## config.mk

```make
export PLATFORM = ihp-sg13g2
export DESIGN_NAME = lsu
export DESIGN_NICKNAME = d
export VERILOG_FILES = /design/src/rtl/rv32i_pkg.sv /design/src/rtl/lsu_byte_lane.sv /design/src/rtl/lsu.sv
export SDC_FILE = /design/constraint.sdc
export NUM_CORES = 1
export LEC_CHECK = 0
export BUFFER_PORTS_ARGS = -buffer_cell sg13g2_buf_2
export CORE_MARGIN = 20
export CORE_UTILIZATION = 45
export DETAILED_ROUTE_END_ITERATION = 8
export PLACE_DENSITY = 0.79
export SYNTH_ARGS = -nofsm -noshare
export SYNTH_HDL_FRONTEND = slang
export SYNTH_SLANG_ARGS = --single-unit
```

## constraint.sdc

```tcl
create_clock -name clk -period 1.4 [get_ports clk]
set_input_delay 0.14 -clock clk [delete_from_list [all_inputs] [get_ports clk]]
set_output_delay 0.14 -clock clk [all_outputs]
set_load 0.02 [all_outputs]
```

## src/rtl/rv32i_pkg.sv

```systemverilog
// Shared types and constants for the RV32I load/store path:
// LSU FSM state encoding, fun3 size/sign codes and the misalignment rule.
package rv32i_pkg;

    typedef enum logic [1:0] {
        IDLE = 2'd0,
        REQ  = 2'd1,
        WAIT = 2'd2,
        DONE = 2'd3
    } lsu_state_e;

    localparam logic [2:0] LS_B  = 3'b000;
    localparam logic [2:0] LS_H  = 3'b001;
    localparam logic [2:0] LS_W  = 3'b010;
    localparam logic [2:0] LS_BU = 3'b100;
    localparam logic [2:0] LS_HU = 3'b101;

    // size_bits is fun3[1:0]: 00 byte, 01 half, anything else is a word access.
    function automatic logic is_misaligned(input logic [1:0] size_bits, input logic [1:0] off);
        return ((size_bits == 2'b01) && off[0]) ||
               (size_bits[1] && (off != 2'b00));
    endfunction

endpackage

```

## src/rtl/lsu_byte_lane.sv

```systemverilog
// Combinational byte-lane logic: store data replication and byte mask,
// and load data alignment with sign/zero extension.
module lsu_byte_lane
    import rv32i_pkg::*;
(
    input  logic [2:0]  st_fun3_i,
    input  logic [1:0]  st_off_i,
    input  logic [31:0] st_data_i,
    input  logic [2:0]  ld_fun3_i,
    input  logic [1:0]  ld_off_i,
    input  logic [31:0] rdata_i,
    output logic [31:0] st_wdata_o,
    output logic [3:0]  st_wmask_o,
    output logic [31:0] ld_data_o
);

    logic [31:0] shifted;

    // NOTE: every output gets a default before the case so no path leaves it
    // unassigned; otherwise synthesis would infer a latch.
    always_comb begin
        st_wdata_o = st_data_i;
        st_wmask_o = 4'b1111;
        case (st_fun3_i)
            LS_B: begin
                st_wdata_o = {4{st_data_i[7:0]}};
                st_wmask_o = 4'b0001 << st_off_i;
            end
            LS_H: begin
                st_wdata_o = {2{st_data_i[15:0]}};
                st_wmask_o = 4'b0011 << {st_off_i[1], 1'b0};
            end
            default: ;
        endcase
    end

    always_comb begin
        shifted   = rdata_i >> {ld_off_i, 3'b000};
        ld_data_o = rdata_i;
        case (ld_fun3_i)
            LS_B:    ld_data_o = {{24{shifted[7]}}, shifted[7:0]};
            LS_H:    ld_data_o = {{16{shifted[15]}}, shifted[15:0]};
            LS_BU:   ld_data_o = {24'd0, shifted[7:0]};
            LS_HU:   ld_data_o = {16'd0, shifted[15:0]};
            default: ld_data_o = rdata_i;
        endcase
    end

endmodule

```

## src/rtl/lsu.sv

```systemverilog
// RV32I load/store unit: request/grant/response handshake to data memory.
// Optional macro LSU_MISALIGN_CHECK_EN rejects misaligned half/word accesses.
module lsu
    import rv32i_pkg::*;
#(
    parameter int ADDR_W = 32,
    parameter int DATA_W = 32
) (
    input  logic              clk,
    input  logic              rst,
    input  logic              load_i,
    input  logic              store_i,
    input  logic [2:0]        fun3,
    input  logic [ADDR_W-1:0] addr,
    input  logic [DATA_W-1:0] store_data,
    output logic [DATA_W-1:0] load_data,
    output logic              valid,
    output logic              load_control,
    output logic              misaligned,
    output logic              mem_req,
    output logic              mem_we,
    output logic [ADDR_W-1:0] mem_addr,
    output logic [DATA_W-1:0] mem_wdata,
    output logic [3:0]        mem_wmask,
    input  logic              mem_gnt,
    input  logic              mem_rvalid,
    input  logic [DATA_W-1:0] mem_rdata
);

    lsu_state_e        state_q;
    logic [2:0]        fun3_q;
    logic [1:0]        off_q;
    logic [DATA_W-1:0] load_data_q;
    logic              valid_q;
    logic              load_control_q;
    logic              misaligned_q;
    logic              mem_req_q;
    logic              mem_we_q;
    logic [ADDR_W-1:0] mem_addr_q;
    logic [DATA_W-1:0] mem_wdata_q;
    logic [3:0]        mem_wmask_q;

    logic [DATA_W-1:0] st_wdata;
    logic [3:0]        st_wmask;
    logic [DATA_W-1:0] ld_data;
    logic              access_bad;

`ifdef LSU_MISALIGN_CHECK_EN
    assign access_bad = is_misaligned(fun3[1:0], addr[1:0]);
`else
    assign access_bad = 1'b0;
`endif

    // Store lanes come from the live request; load lanes from the captured one.
    lsu_byte_lane u_lane (
        .st_fun3_i  (fun3),
        .st_off_i   (addr[1:0]),
        .st_data_i  (store_data),
        .ld_fun3_i  (fun3_q),
        .ld_off_i   (off_q),
        .rdata_i    (mem_rdata),
        .st_wdata_o (st_wdata),
        .st_wmask_o (st_wmask),
        .ld_data_o  (ld_data)
    );

    // NOTE: sequential state uses non-blocking assignments so every register
    // samples pre-edge values regardless of statement order.
    always_ff @(posedge clk) begin
        if (rst) begin
            state_q        <= IDLE;
            fun3_q         <= 3'b000;
            off_q          <= 2'b00;
            load_data_q    <= '0;
            valid_q        <= 1'b0;
            load_control_q <= 1'b0;
            misaligned_q   <= 1'b0;
            mem_req_q      <= 1'b0;
            mem_we_q       <= 1'b0;
            mem_addr_q     <= '0;
            mem_wdata_q    <= '0;
            mem_wmask_q    <= 4'b0000;
        end else begin
            load_control_q <= 1'b0;
            misaligned_q   <= 1'b0;
            case (state_q)
                IDLE: begin
                    if (load_i || store_i) begin
                        if (access_bad) begin
                            misaligned_q <= 1'b1;
                        end else begin
                            state_q     <= REQ;
                            mem_req_q   <= 1'b1;
                            valid_q     <= 1'b1;
                            mem_we_q    <= ~load_i;   // load wins a double strobe
                            mem_addr_q  <= {addr[ADDR_W-1:2], 2'b00};
                            mem_wdata_q <= st_wdata;
                            mem_wmask_q <= st_wmask;
                            fun3_q      <= fun3;
                            off_q       <= addr[1:0];
                        end
                    end
                end
                REQ: begin
                    if (mem_gnt) begin
                        mem_req_q <= 1'b0;
                        if (mem_we_q) begin
                            state_q <= IDLE;
                            valid_q <= 1'b0;
                        end else if (mem_rvalid) begin
                            state_q        <= DONE;
                            valid_q        <= 1'b0;
                            load_control_q <= 1'b1;
                            load_data_q    <= ld_data;
                        end else begin
                            state_q <= WAIT;
                        end
                    end
                end
                WAIT: begin
                    if (mem_rvalid) begin
                        state_q        <= DONE;
                        valid_q        <= 1'b0;
                        load_control_q <= 1'b1;
                        load_data_q    <= ld_data;
                    end
                end
                DONE:    state_q <= IDLE;
                default: state_q <= IDLE;
            endcase
        end
    end

    assign load_data    = load_data_q;
    assign valid        = valid_q;
    assign load_control = load_control_q;
    assign misaligned   = misaligned_q;
    assign mem_req      = mem_req_q;
    assign mem_we       = mem_we_q;
    assign mem_addr     = mem_addr_q;
    assign mem_wdata    = mem_wdata_q;
    assign mem_wmask    = mem_wmask_q;

endmodule

```

# Word level (Yosys, flattened, before mapping)
# Cells that the tools add are included.
totals:
  ff_bits: 109
  in_bits: 105
  out_inout_bits: 105
  wordCells: 62
classes:
  n_eq_ne: 11
  shifts: 3
  mux: 24
  bitwise: 1
  reduce_logical: 12
ops:
  columns: ["op", "n"]
  rows:
  - ["case mux 32 bit (2 select lines)", 2]
  - ["case mux 32 bit (4 select lines)", 1]
  - ["two-way mux 32 bit", 3]
  - [">> shifter 32 x 5 -> 16 bit", 1]
  - ["AND reduction 3 bit", 4]
  - ["two-way mux 1 bit", 9]
  - ["two-way mux 2 bit", 4]
  - ["inequality test 2 bit, second input constant", 4]
  - ["case mux 2 bit (4 select lines)", 1]
  - ["case mux 4 bit (2 select lines)", 1]
  - ["equality test 3 x 1 -> 1 bit, second input constant", 2]
  - ["equality test 3 bit, second input constant", 2]
  - ["logical NOT 3 bit", 2]
  - ["equality test 2 bit, second input constant", 2]
  - ["case mux 1 bit (2 select lines)", 2]
  - ["nonzero test 2 bit", 2]
  - ["<< shifter 1 x 2 -> 4 bit, first input constant", 1]
  - ["<< shifter 2 x 2 -> 4 bit, first input constant", 1]
  - ["case mux 1 bit (3 select lines)", 1]
  - ["nonzero test 3 bit", 1]
  - ["equality test 2 x 1 -> 1 bit, second input constant", 1]
  - ["logical NOT 2 bit", 1]
  - ["AND reduction 2 bit", 1]
  - ["logical OR 1 bit", 1]
  - ["NOT 1 bit", 1]

# Depth between registers and ports, before layout
# Gate-level depths: netlist of run 1.
logic_depth:
  word_depth: 6
  ltp_mapped: 8
  ltp_nobuf: 5

# Cells and area by module
# From an unflattened synthesis of run 1, not the netlist that was laid out.
unflattened:
  cells_unflattened: 910
  area_unflattened_um2: 13545.4
modules_own_cells:
  columns: ["module", "instances", "cells_per_inst", "area_per_inst_um2", "seq_area_each_um2"]
  rows:
  - ["lsu", 1, 708, 11481.5, 5339.8]
  - ["lsu_byte_lane", 1, 202, 2063.8, 0.0]

# Worst setup path before layout of run 1
# No wires, ideal clock.
synth_timing:
  kind: "reg2reg"
  from: "register fun3_q[0]"
  to: "register load_data_q[22], in the netlist load_data[22]"
  setup_ps: 138
  arrival_ps: 904
  t_required_ps: 1262
  setup_slack_ps: 357
  path_stages_with_launch: 9
  path_buffers: 3
  synth_period_minus_slack_ps: 1043
  path_cell_list: "dfrbpq_1 buf_8 nand3_1 o21ai_1 a221oi_1 or4_1 buf_4 buf_16 a221oi_1"
synth_via:
  elab_chain_len: 6
  word_cells_on_any_way: 9
  classes_between: "eq/ne (3); mux (5); reduce/logical (1)"
synth_lines:
  columns: ["item", "line", "text"]
  rows:
  - ["start: declaration", "lsu.sv:31", "logic [2:0] fun3_q;"]
  - ["start signal: assignment", "lsu.sv:99", "fun3_q <= fun3;"]
  - ["equality test 3 bit (tied with other cells)", "lsu_byte_lane.sv:40", "case (ld_fun3_i)"]
  - ["case mux 32 bit (4 select lines) *", "lsu_byte_lane.sv:40", null]
  - ["two-way mux 32 bit *", "lsu.sv:110, lsu.sv:121", null]
  - ["two-way mux 32 bit", "lsu.sv:107", "if (mem_we_q) begin"]
  - ["two-way mux 32 bit", "lsu.sv:105", "if (mem_gnt) begin"]
  - ["case mux 32 bit (2 select lines) *", "lsu.sv:86", "case (state_q)"]
  - ["end signal: assignment", "lsu.sv:114", "load_data_q <= ld_data;"]
  - ["end signal: assignment", "lsu.sv:125", "load_data_q <= ld_data;"]
  - ["end: declaration", "lsu.sv:33", "logic [DATA_W-1:0] load_data_q;"]
# Mark *: on every way between the ends. The rest lies on a longest branch, timed or not. The select of a mux whose other input is x is not followed.
# A chain may end at the register's enable or synchronous reset.

# Worst setup path in the final report of run 1
layout_timing:
  from: "register mem_we_q, in the netlist mem_we"
  to: "register load_data_q[30], in the netlist load_data[30]"
layout_via:
  elab_chain_len: 2
layout_lines:
  columns: ["item", "line", "text"]
  rows:
  - ["start: declaration", "lsu.sv:38", "logic mem_we_q;"]
  - ["start signal: assignment", "lsu.sv:95", "mem_we_q <= ~load_i;"]
  - ["inequality test 2 bit (no source line)", null, null]
  - ["AND reduction 3 bit (no source line)", null, null]
# Every way passes these cells.

==> impl_metrics.env, run 1 <==
export IMPL_grt_max_degree=17
export IMPL_gp_congestion=0.596
export IMPL_cp_top_family="buffers and inverters"
export IMPL_path_buf_inv=3
export IMPL_synth_area_um2=10400
export IMPL_setup_tns_ns=0
export IMPL_slew_headroom_pct=84.8
export IMPL_clockBufferDepth=2
export IMPL_cts_tree="done"
export IMPL_skew_ns=0.00516
export IMPL_required_ns=1.55
export IMPL_core_region_area_um2=22400
export IMPL_final_net_count=1140
export IMPL_die_area_um2=37000
export IMPL_grt_pass1_vias=5868
export IMPL_worst_pin_slew_ns=0.381
export IMPL_globalRoute_totalOverflow=0
export IMPL_ant_nets=0
export IMPL_fin_crit_sh_pct=92.1
export IMPL_antenna_cells=0
export IMPL_die_height_um=192
export IMPL_via_per_inst=5.40
export IMPL_grt_pass1_wl_um=40000
export IMPL_htree_levels=4
export IMPL_worstPathArrival_ns=1.44
export IMPL_cts_root_buf="buf_8"
export IMPL_nWellTaps=0
export IMPL_power_leakage_nw=608
export IMPL_yosysUniqueCellTypes=31
export IMPL_post_route_min_period_ns=1.29
export IMPL_mostFrequentLayoutCell="buf_2"
export IMPL_end_kind="flop"
export IMPL_clock_sinks=109
export IMPL_max_cap_violations=0
export IMPL_initial_core_util_pct=46.6
export IMPL_power_mw=8.60
export IMPL_antenna_found_initial=0
export IMPL_final_hold_viol_count=0
export IMPL_cp_slowest_cell="dfrbpq_1"
export IMPL_rsz0062_at_grt="false"
export IMPL_firstDrtPassIters=4
export IMPL_yosysWarnings=1
export IMPL_fillers=1134
export IMPL_drt_iter0_drc=336
export IMPL_netlist_instances=653
export IMPL_setup_viol=0
export IMPL_detailed_place_hpwl_um=21600
export IMPL_clk_pin_slew_ns=0.03
export IMPL_cp_start_kind="flop"
export IMPL_synthToLayoutAreaGrowth_pct=36.1
export IMPL_synth_seq_cells=109
export IMPL_min_path_type="in2reg"
export IMPL_fanout_violations=1
export IMPL_clock_latency_ns=0.30
export IMPL_critPathMaxStageDelay_ns=0.21
export IMPL_status="finished, violations left"
export IMPL_cts_buffers=17
export IMPL_rows=39
export IMPL_die_width_um=192
export IMPL_ioPinCount=210
export IMPL_port_buffer_count=206
export IMPL_crit_fanout=8
export IMPL_violations="max-fanout violations"
export IMPL_drc_errors=0
export IMPL_max_freq_mhz=775
export IMPL_layout_drive_gt1_share_pct=23.5
export IMPL_slew_viol_final=0
export IMPL_ys_seq_area_share_pct=51.1
export IMPL_path_class="reg2reg"
export IMPL_vias=5597
export IMPL_wl_per_cell_um=25.9
export IMPL_syn_area_per_cell_um2=16.0
export IMPL_final_cell_mix="buf_2, tiehi, dfrbpq_1"
export IMPL_powerDensity_nw_per_um2=605
export IMPL_drt_wl_total_um=26800
export IMPL_track_usage_pct=9.67
export IMPL_crit_path_cell_trace="nand3b_1 > o21ai_1 > nand2_2 > buf_8 > buf_2 > buf_1 > a221oi_1"
export IMPL_vdd_drop_max_mv=10.9
export IMPL_dominantRegCellSynth="dfrbpq_1"
==> worst reg2reg max path: cells and delay by family, from the launching register on <==
family                 cells  stage delay, ns
buffers and inverters      3            0.35
AO/OA/AOI/OAI              2            0.34
AND/OR/NAND/NOR            2            0.25
flip-flops                 1            0.21
==> area by class of cell <==
class / count / area, µm² / area share [%]
tie: 112 / 813 / 5.72
inverter: 33 / 185 / 1.30
sequential: 109 / 5340 / 37.6
clock inverter: 3 / 16.3 / 0.115
clock buffer: 17 / 749 / 5.27
timing repair buffer: 313 / 2920 / 20.5
multi-input combinational: 449 / 4190 / 29.5
==> Yosys cell counts, drive strengths merged, types with 7 or more instances <==
master | instances | area share [%]
a21oi | 102 | 9.0
a221oi | 33 | 4.6
a22oi | 9 | 0.93
buf | 60 | 6.8
dfrbpq | 109 | 51
inv | 33 | 1.8
mux2 | 24 | 4.2
nand2 | 108 | 7.5
nand2b | 7 | 0.61
nor2 | 78 | 5.5
nor2b | 24 | 2.1
nor3 | 48 | 4.2
o21ai | 7 | 0.61
==> metrics by stage <==
stage          area [µm²]  hold slack (ns)  cells  worst slack, ns  util, %
2_1_floorplan       11200            0.246    763            0.357        -
3_3_place_gp        13100            0.284    992            0.187     58.2
3_5_place_dp        13100            0.289    993           0.0245     58.3
4_1_cts             14200         0.000204   1034           0.0142     63.2
5_1_grt             14200         0.000752   1036          0.00839     63.4
6_report            14200           0.0183   1036            0.110     63.4
==> layer usage <==
| layer | part of all wire, % | track usage (%) | wire length [µm] |
|---|---|---|---|
| Metal2 | 50 | 23.4 | 13400 |
| Metal5 | 0.18 | 0 | 48 |
| Metal4 | 3.0 | 0.182 | 814 |
| Metal3 | 47 | 15.9 | 12600 |
==> repair_timing <==
action                                  in CTS  in global routing
setup buffers                                0                  1
hold buffers                                21                  1
resized for setup                            0                  5
endpoints found under the hold margin       21                  1
endpoints found under the setup margin       0                 22
==> state kept, by name, indices dropped and copies added (netlist names) <==
name,cells
off_q,2
mem_req,1
mem_wmask,4
load_control,1
mem_wdata,32
valid,1
load_data,32
mem_we,1
mem_addr,30
state_q,2
fun3_q,3
==> power by group <==
| group | switching, mW | internal, mW |
|---|---|---|
| sequential | 0.107 | 4.57 |
| combinational | 0.778 | 0.543 |
| clock | 0.881 | 1.72 |
==> logic make-up (layout without fill, tap and decap cells) <==
group,Yosys count,after routing,share of synthesized area (%)
multiplexers,24,24,4.17
other,2,112,0.139
buffers and inverters,93,366,8.62
AO/OA/AOI/OAI,152,152,15.2
flip-flops,109,109,51.1
AND/OR/NAND/NOR,273,273,20.7
==> path summary, 6_finish.rpt <==
| check | startpoint | to | slack, ns | depth (start not counted) |
|---|---|---|---|---|
| worst max-delay path | mem_we$_SDFFE_PP0P_ | load_data[30]$_SDFFE_PP0P_ | 0.11 | 7 |
| worst min-delay path | addr[20] | mem_addr[20]$_SDFFE_PP0P_ | 0.02 | 3 |
| worst max register to register | mem_we$_SDFFE_PP0P_ | load_data[30]$_SDFFE_PP0P_ | 0.11 | 7 |
| worst min register to register | mem_wdata[25]$_SDFFE_PP0P_ | mem_wdata[25]$_SDFFE_PP0P_ | 0.29 | 2 |
No activity file was read; power rests on OpenSTA's default activity.
==> inputs of run 2 (changes only) <==
--- a/config.mk
+++ b/config.mk
@@ -5,7 +5,7 @@
 export SDC_FILE = /design/constraint.sdc
 export NUM_CORES = 1
 export LEC_CHECK = 0
-export BUFFER_PORTS_ARGS = -buffer_cell sg13g2_buf_2
+export BUFFER_PORTS_ARGS = -buffer_cell sg13g2_buf_4
 export CORE_MARGIN = 20
 export CORE_UTILIZATION = 45
 export DETAILED_ROUTE_END_ITERATION = 8
==> constraint.sdc (replaced) <==
create_clock -name clk -period 1.4 [get_ports clk]
set_input_delay 0.21 -clock clk [delete_from_list [all_inputs] [get_ports clk]]
set_output_delay 0.21 -clock clk [all_outputs]
set_load 0.02 [all_outputs]
==> impl_metrics.env, run 2 (synthesis gave the netlist of run 1 again) <==
export IMPL_r2r_slack_ns=0.16
export IMPL_end_kind="flop"
export IMPL_grt_pass1_vias=5668
export IMPL_initial_core_util_pct=46.6
export IMPL_fin_crit_sh_pct=88.6
export IMPL_r2r_end="load_data[19]$_SDFFE_PP0P_"
export IMPL_slew_headroom_pct=89.8
export IMPL_status="finished, violations left"
export IMPL_place_area_um2=14200
export IMPL_crit_fanout=8
export IMPL_violations="max-fanout violations"
export IMPL_instances_no_fill=1010
export IMPL_max_freq_mhz=807
export IMPL_gp_congestion=0.596
export IMPL_clock_latency_ns=0.30
export IMPL_slew_viol_final=0
export IMPL_drt_wl_total_um=25700
export IMPL_track_usage_pct=9.40
export IMPL_fanout_violations=1
export IMPL_finalInstanceArea_um2=14900
export IMPL_grt_max_degree=17
export IMPL_cts_root_buf="buf_8"
export IMPL_required_ns=1.56
export IMPL_worstPathArrival_ns=1.40
export IMPL_final_net_count=1114
export IMPL_globalRoute_totalOverflow=0
export IMPL_synthToLayoutAreaGrowth_pct=43.1
export IMPL_setup_tns_ns=0
export IMPL_setup_viol=0
export IMPL_final_hold_viol_count=0
export IMPL_cp_start_kind="flop"
export IMPL_final_cell_mix="buf_4, dfrbpq_1, tiehi"
export IMPL_die_width_um=192
export IMPL_fillers=1111
export IMPL_port_buffer_count=206
export IMPL_htree_levels=4
export IMPL_ioPinCount=210
export IMPL_path_class="reg2reg"
export IMPL_hold_slack_ns=0.0784
export IMPL_antenna_found_initial=0
export IMPL_core_region_area_um2=22400
export IMPL_cts_buffers=17
export IMPL_reg2reg_depth=6
export IMPL_clock_sinks=109
export IMPL_power_leakage_nw=580
export IMPL_drt_iter0_drc=277
export IMPL_grt_pass1_wl_um=38700
export IMPL_hold_path_startpoint="rst"
export IMPL_mostFrequentLayoutCell="buf_4"
export IMPL_wl_per_cell_um=25.4
export IMPL_skew_ns=0.00424
export IMPL_die_area_um2=37000
export IMPL_die_height_um=192
export IMPL_firstDrtPassIters=4
export IMPL_vdd_drop_max_mv=13.0
export IMPL_via_per_inst=5.31
export IMPL_cts_setup_buffers=0
export IMPL_ant_nets=0
export IMPL_vias=5361
export IMPL_clockBufferDepth=2
export IMPL_min_path_type="in2reg"
export IMPL_worst_pin_slew_ns=0.257
export IMPL_drc_errors=0
export IMPL_post_route_min_period_ns=1.24
export IMPL_rsz0062_at_grt="false"
export IMPL_detailed_place_hpwl_um=21700
export IMPL_antenna_cells=0
export IMPL_max_cap_violations=0
export IMPL_dp_cells=990
export IMPL_postCtsHoldBufs=0
export IMPL_min_to="mem_wmask[3]$_SDFFE_PP0P_"
export IMPL_rows=39
export IMPL_clk_pin_slew_ns=0.03
export IMPL_nWellTaps=0
export IMPL_powerDensity_nw_per_um2=582
export IMPL_post_cts_resized=0
export IMPL_cts_tree="done"
export IMPL_layout_drive_gt1_share_pct=23.7
export IMPL_r2r_start="state_q[0]$_SDFFE_PP0P_"
export IMPL_holdPathStages=2
==> run 2: cell count changes in the layout (fill, tap and decap cells not counted), sizes merged <==
| cell | delta |
|---|---|
| buf | -4 |
| dlygate4sd3 | -22 |
==> run 2: how the worst max path moves through the flow <==
stage | from | endpoint | slack, ns | cells after the start
5_1_grt | state_q[0]$_SDFFE_PP0P_ | mem_wdata[13]$_SDFFE_PP0P_ | 0.05 | 7
3_5_place_dp | mem_gnt | load_data[17]$_SDFFE_PP0P_ | 0.14 | 7
2_1_floorplan | fun3_q[0]$_SDFFE_PP0P_ | load_data[22]$_SDFFE_PP0P_ | 0.36 | 8
3_3_place_gp | mem_gnt | load_data[24]$_SDFFE_PP0P_ | 0.18 | 7
6_report | state_q[0]$_SDFFE_PP0P_ | load_data[19]$_SDFFE_PP0P_ | 0.16 | 6
4_1_cts | state_q[0]$_SDFFE_PP0P_ | load_data[17]$_SDFFE_PP0P_ | 0.16 | 6
==> run 2: worst max-delay path, cell delays in order (launching register included) <==
cell and delay (ns):
dfrbpq_1 0.24, nand3b_1 0.11, o21ai_1 0.17, nand2_2 0.14
buf_8 0.12, buf_1 0.13, a221oi_1 0.18
==> run 2: power by group <==
group / switching, mW / internal, mW
registers: 0.115 / 4.57
clock network: 0.870 / 1.72
logic: 0.756 / 0.673
total: 1.74 / 6.96
==> run 2: cell type report <==
type	instances	area, µm²	share of cell area [%]
flip-flops and latches	109	5340	35.7
multi-input cells	449	4190	28.0
repair buffers	287	3650	24.4
tie cells	112	813	5.44
clock buffers	17	749	5.01
inverters	33	185	1.24
clock inverters	3	16.3	0.109
==> run 2: layer usage <==
layer / vias up / wire length [µm] / share of wire [%] / track usage, %
Metal4: 0 / 602 / 2.3 / 0.122
Metal1: 2897 / - / - / -
Metal2: 2343 / 12600 / 49 / 21.9
Metal5: - / 0 / 0 / 0
Metal3: 121 / 12400 / 48 / 16.1
==> run 2: metrics by stage <==
stage | utilization (%) | setup slack (ns) | power [mW]
finish | 66.6 | 0.160 | 8.70
global placement | 63.2 | 0.178 | 6.13
floorplan | - | 0.357 | 5.50
CTS | 66.6 | 0.159 | 8.76
global route | 66.6 | 0.0534 | 9.02
detailed placement | 63.2 | 0.139 | 6.15
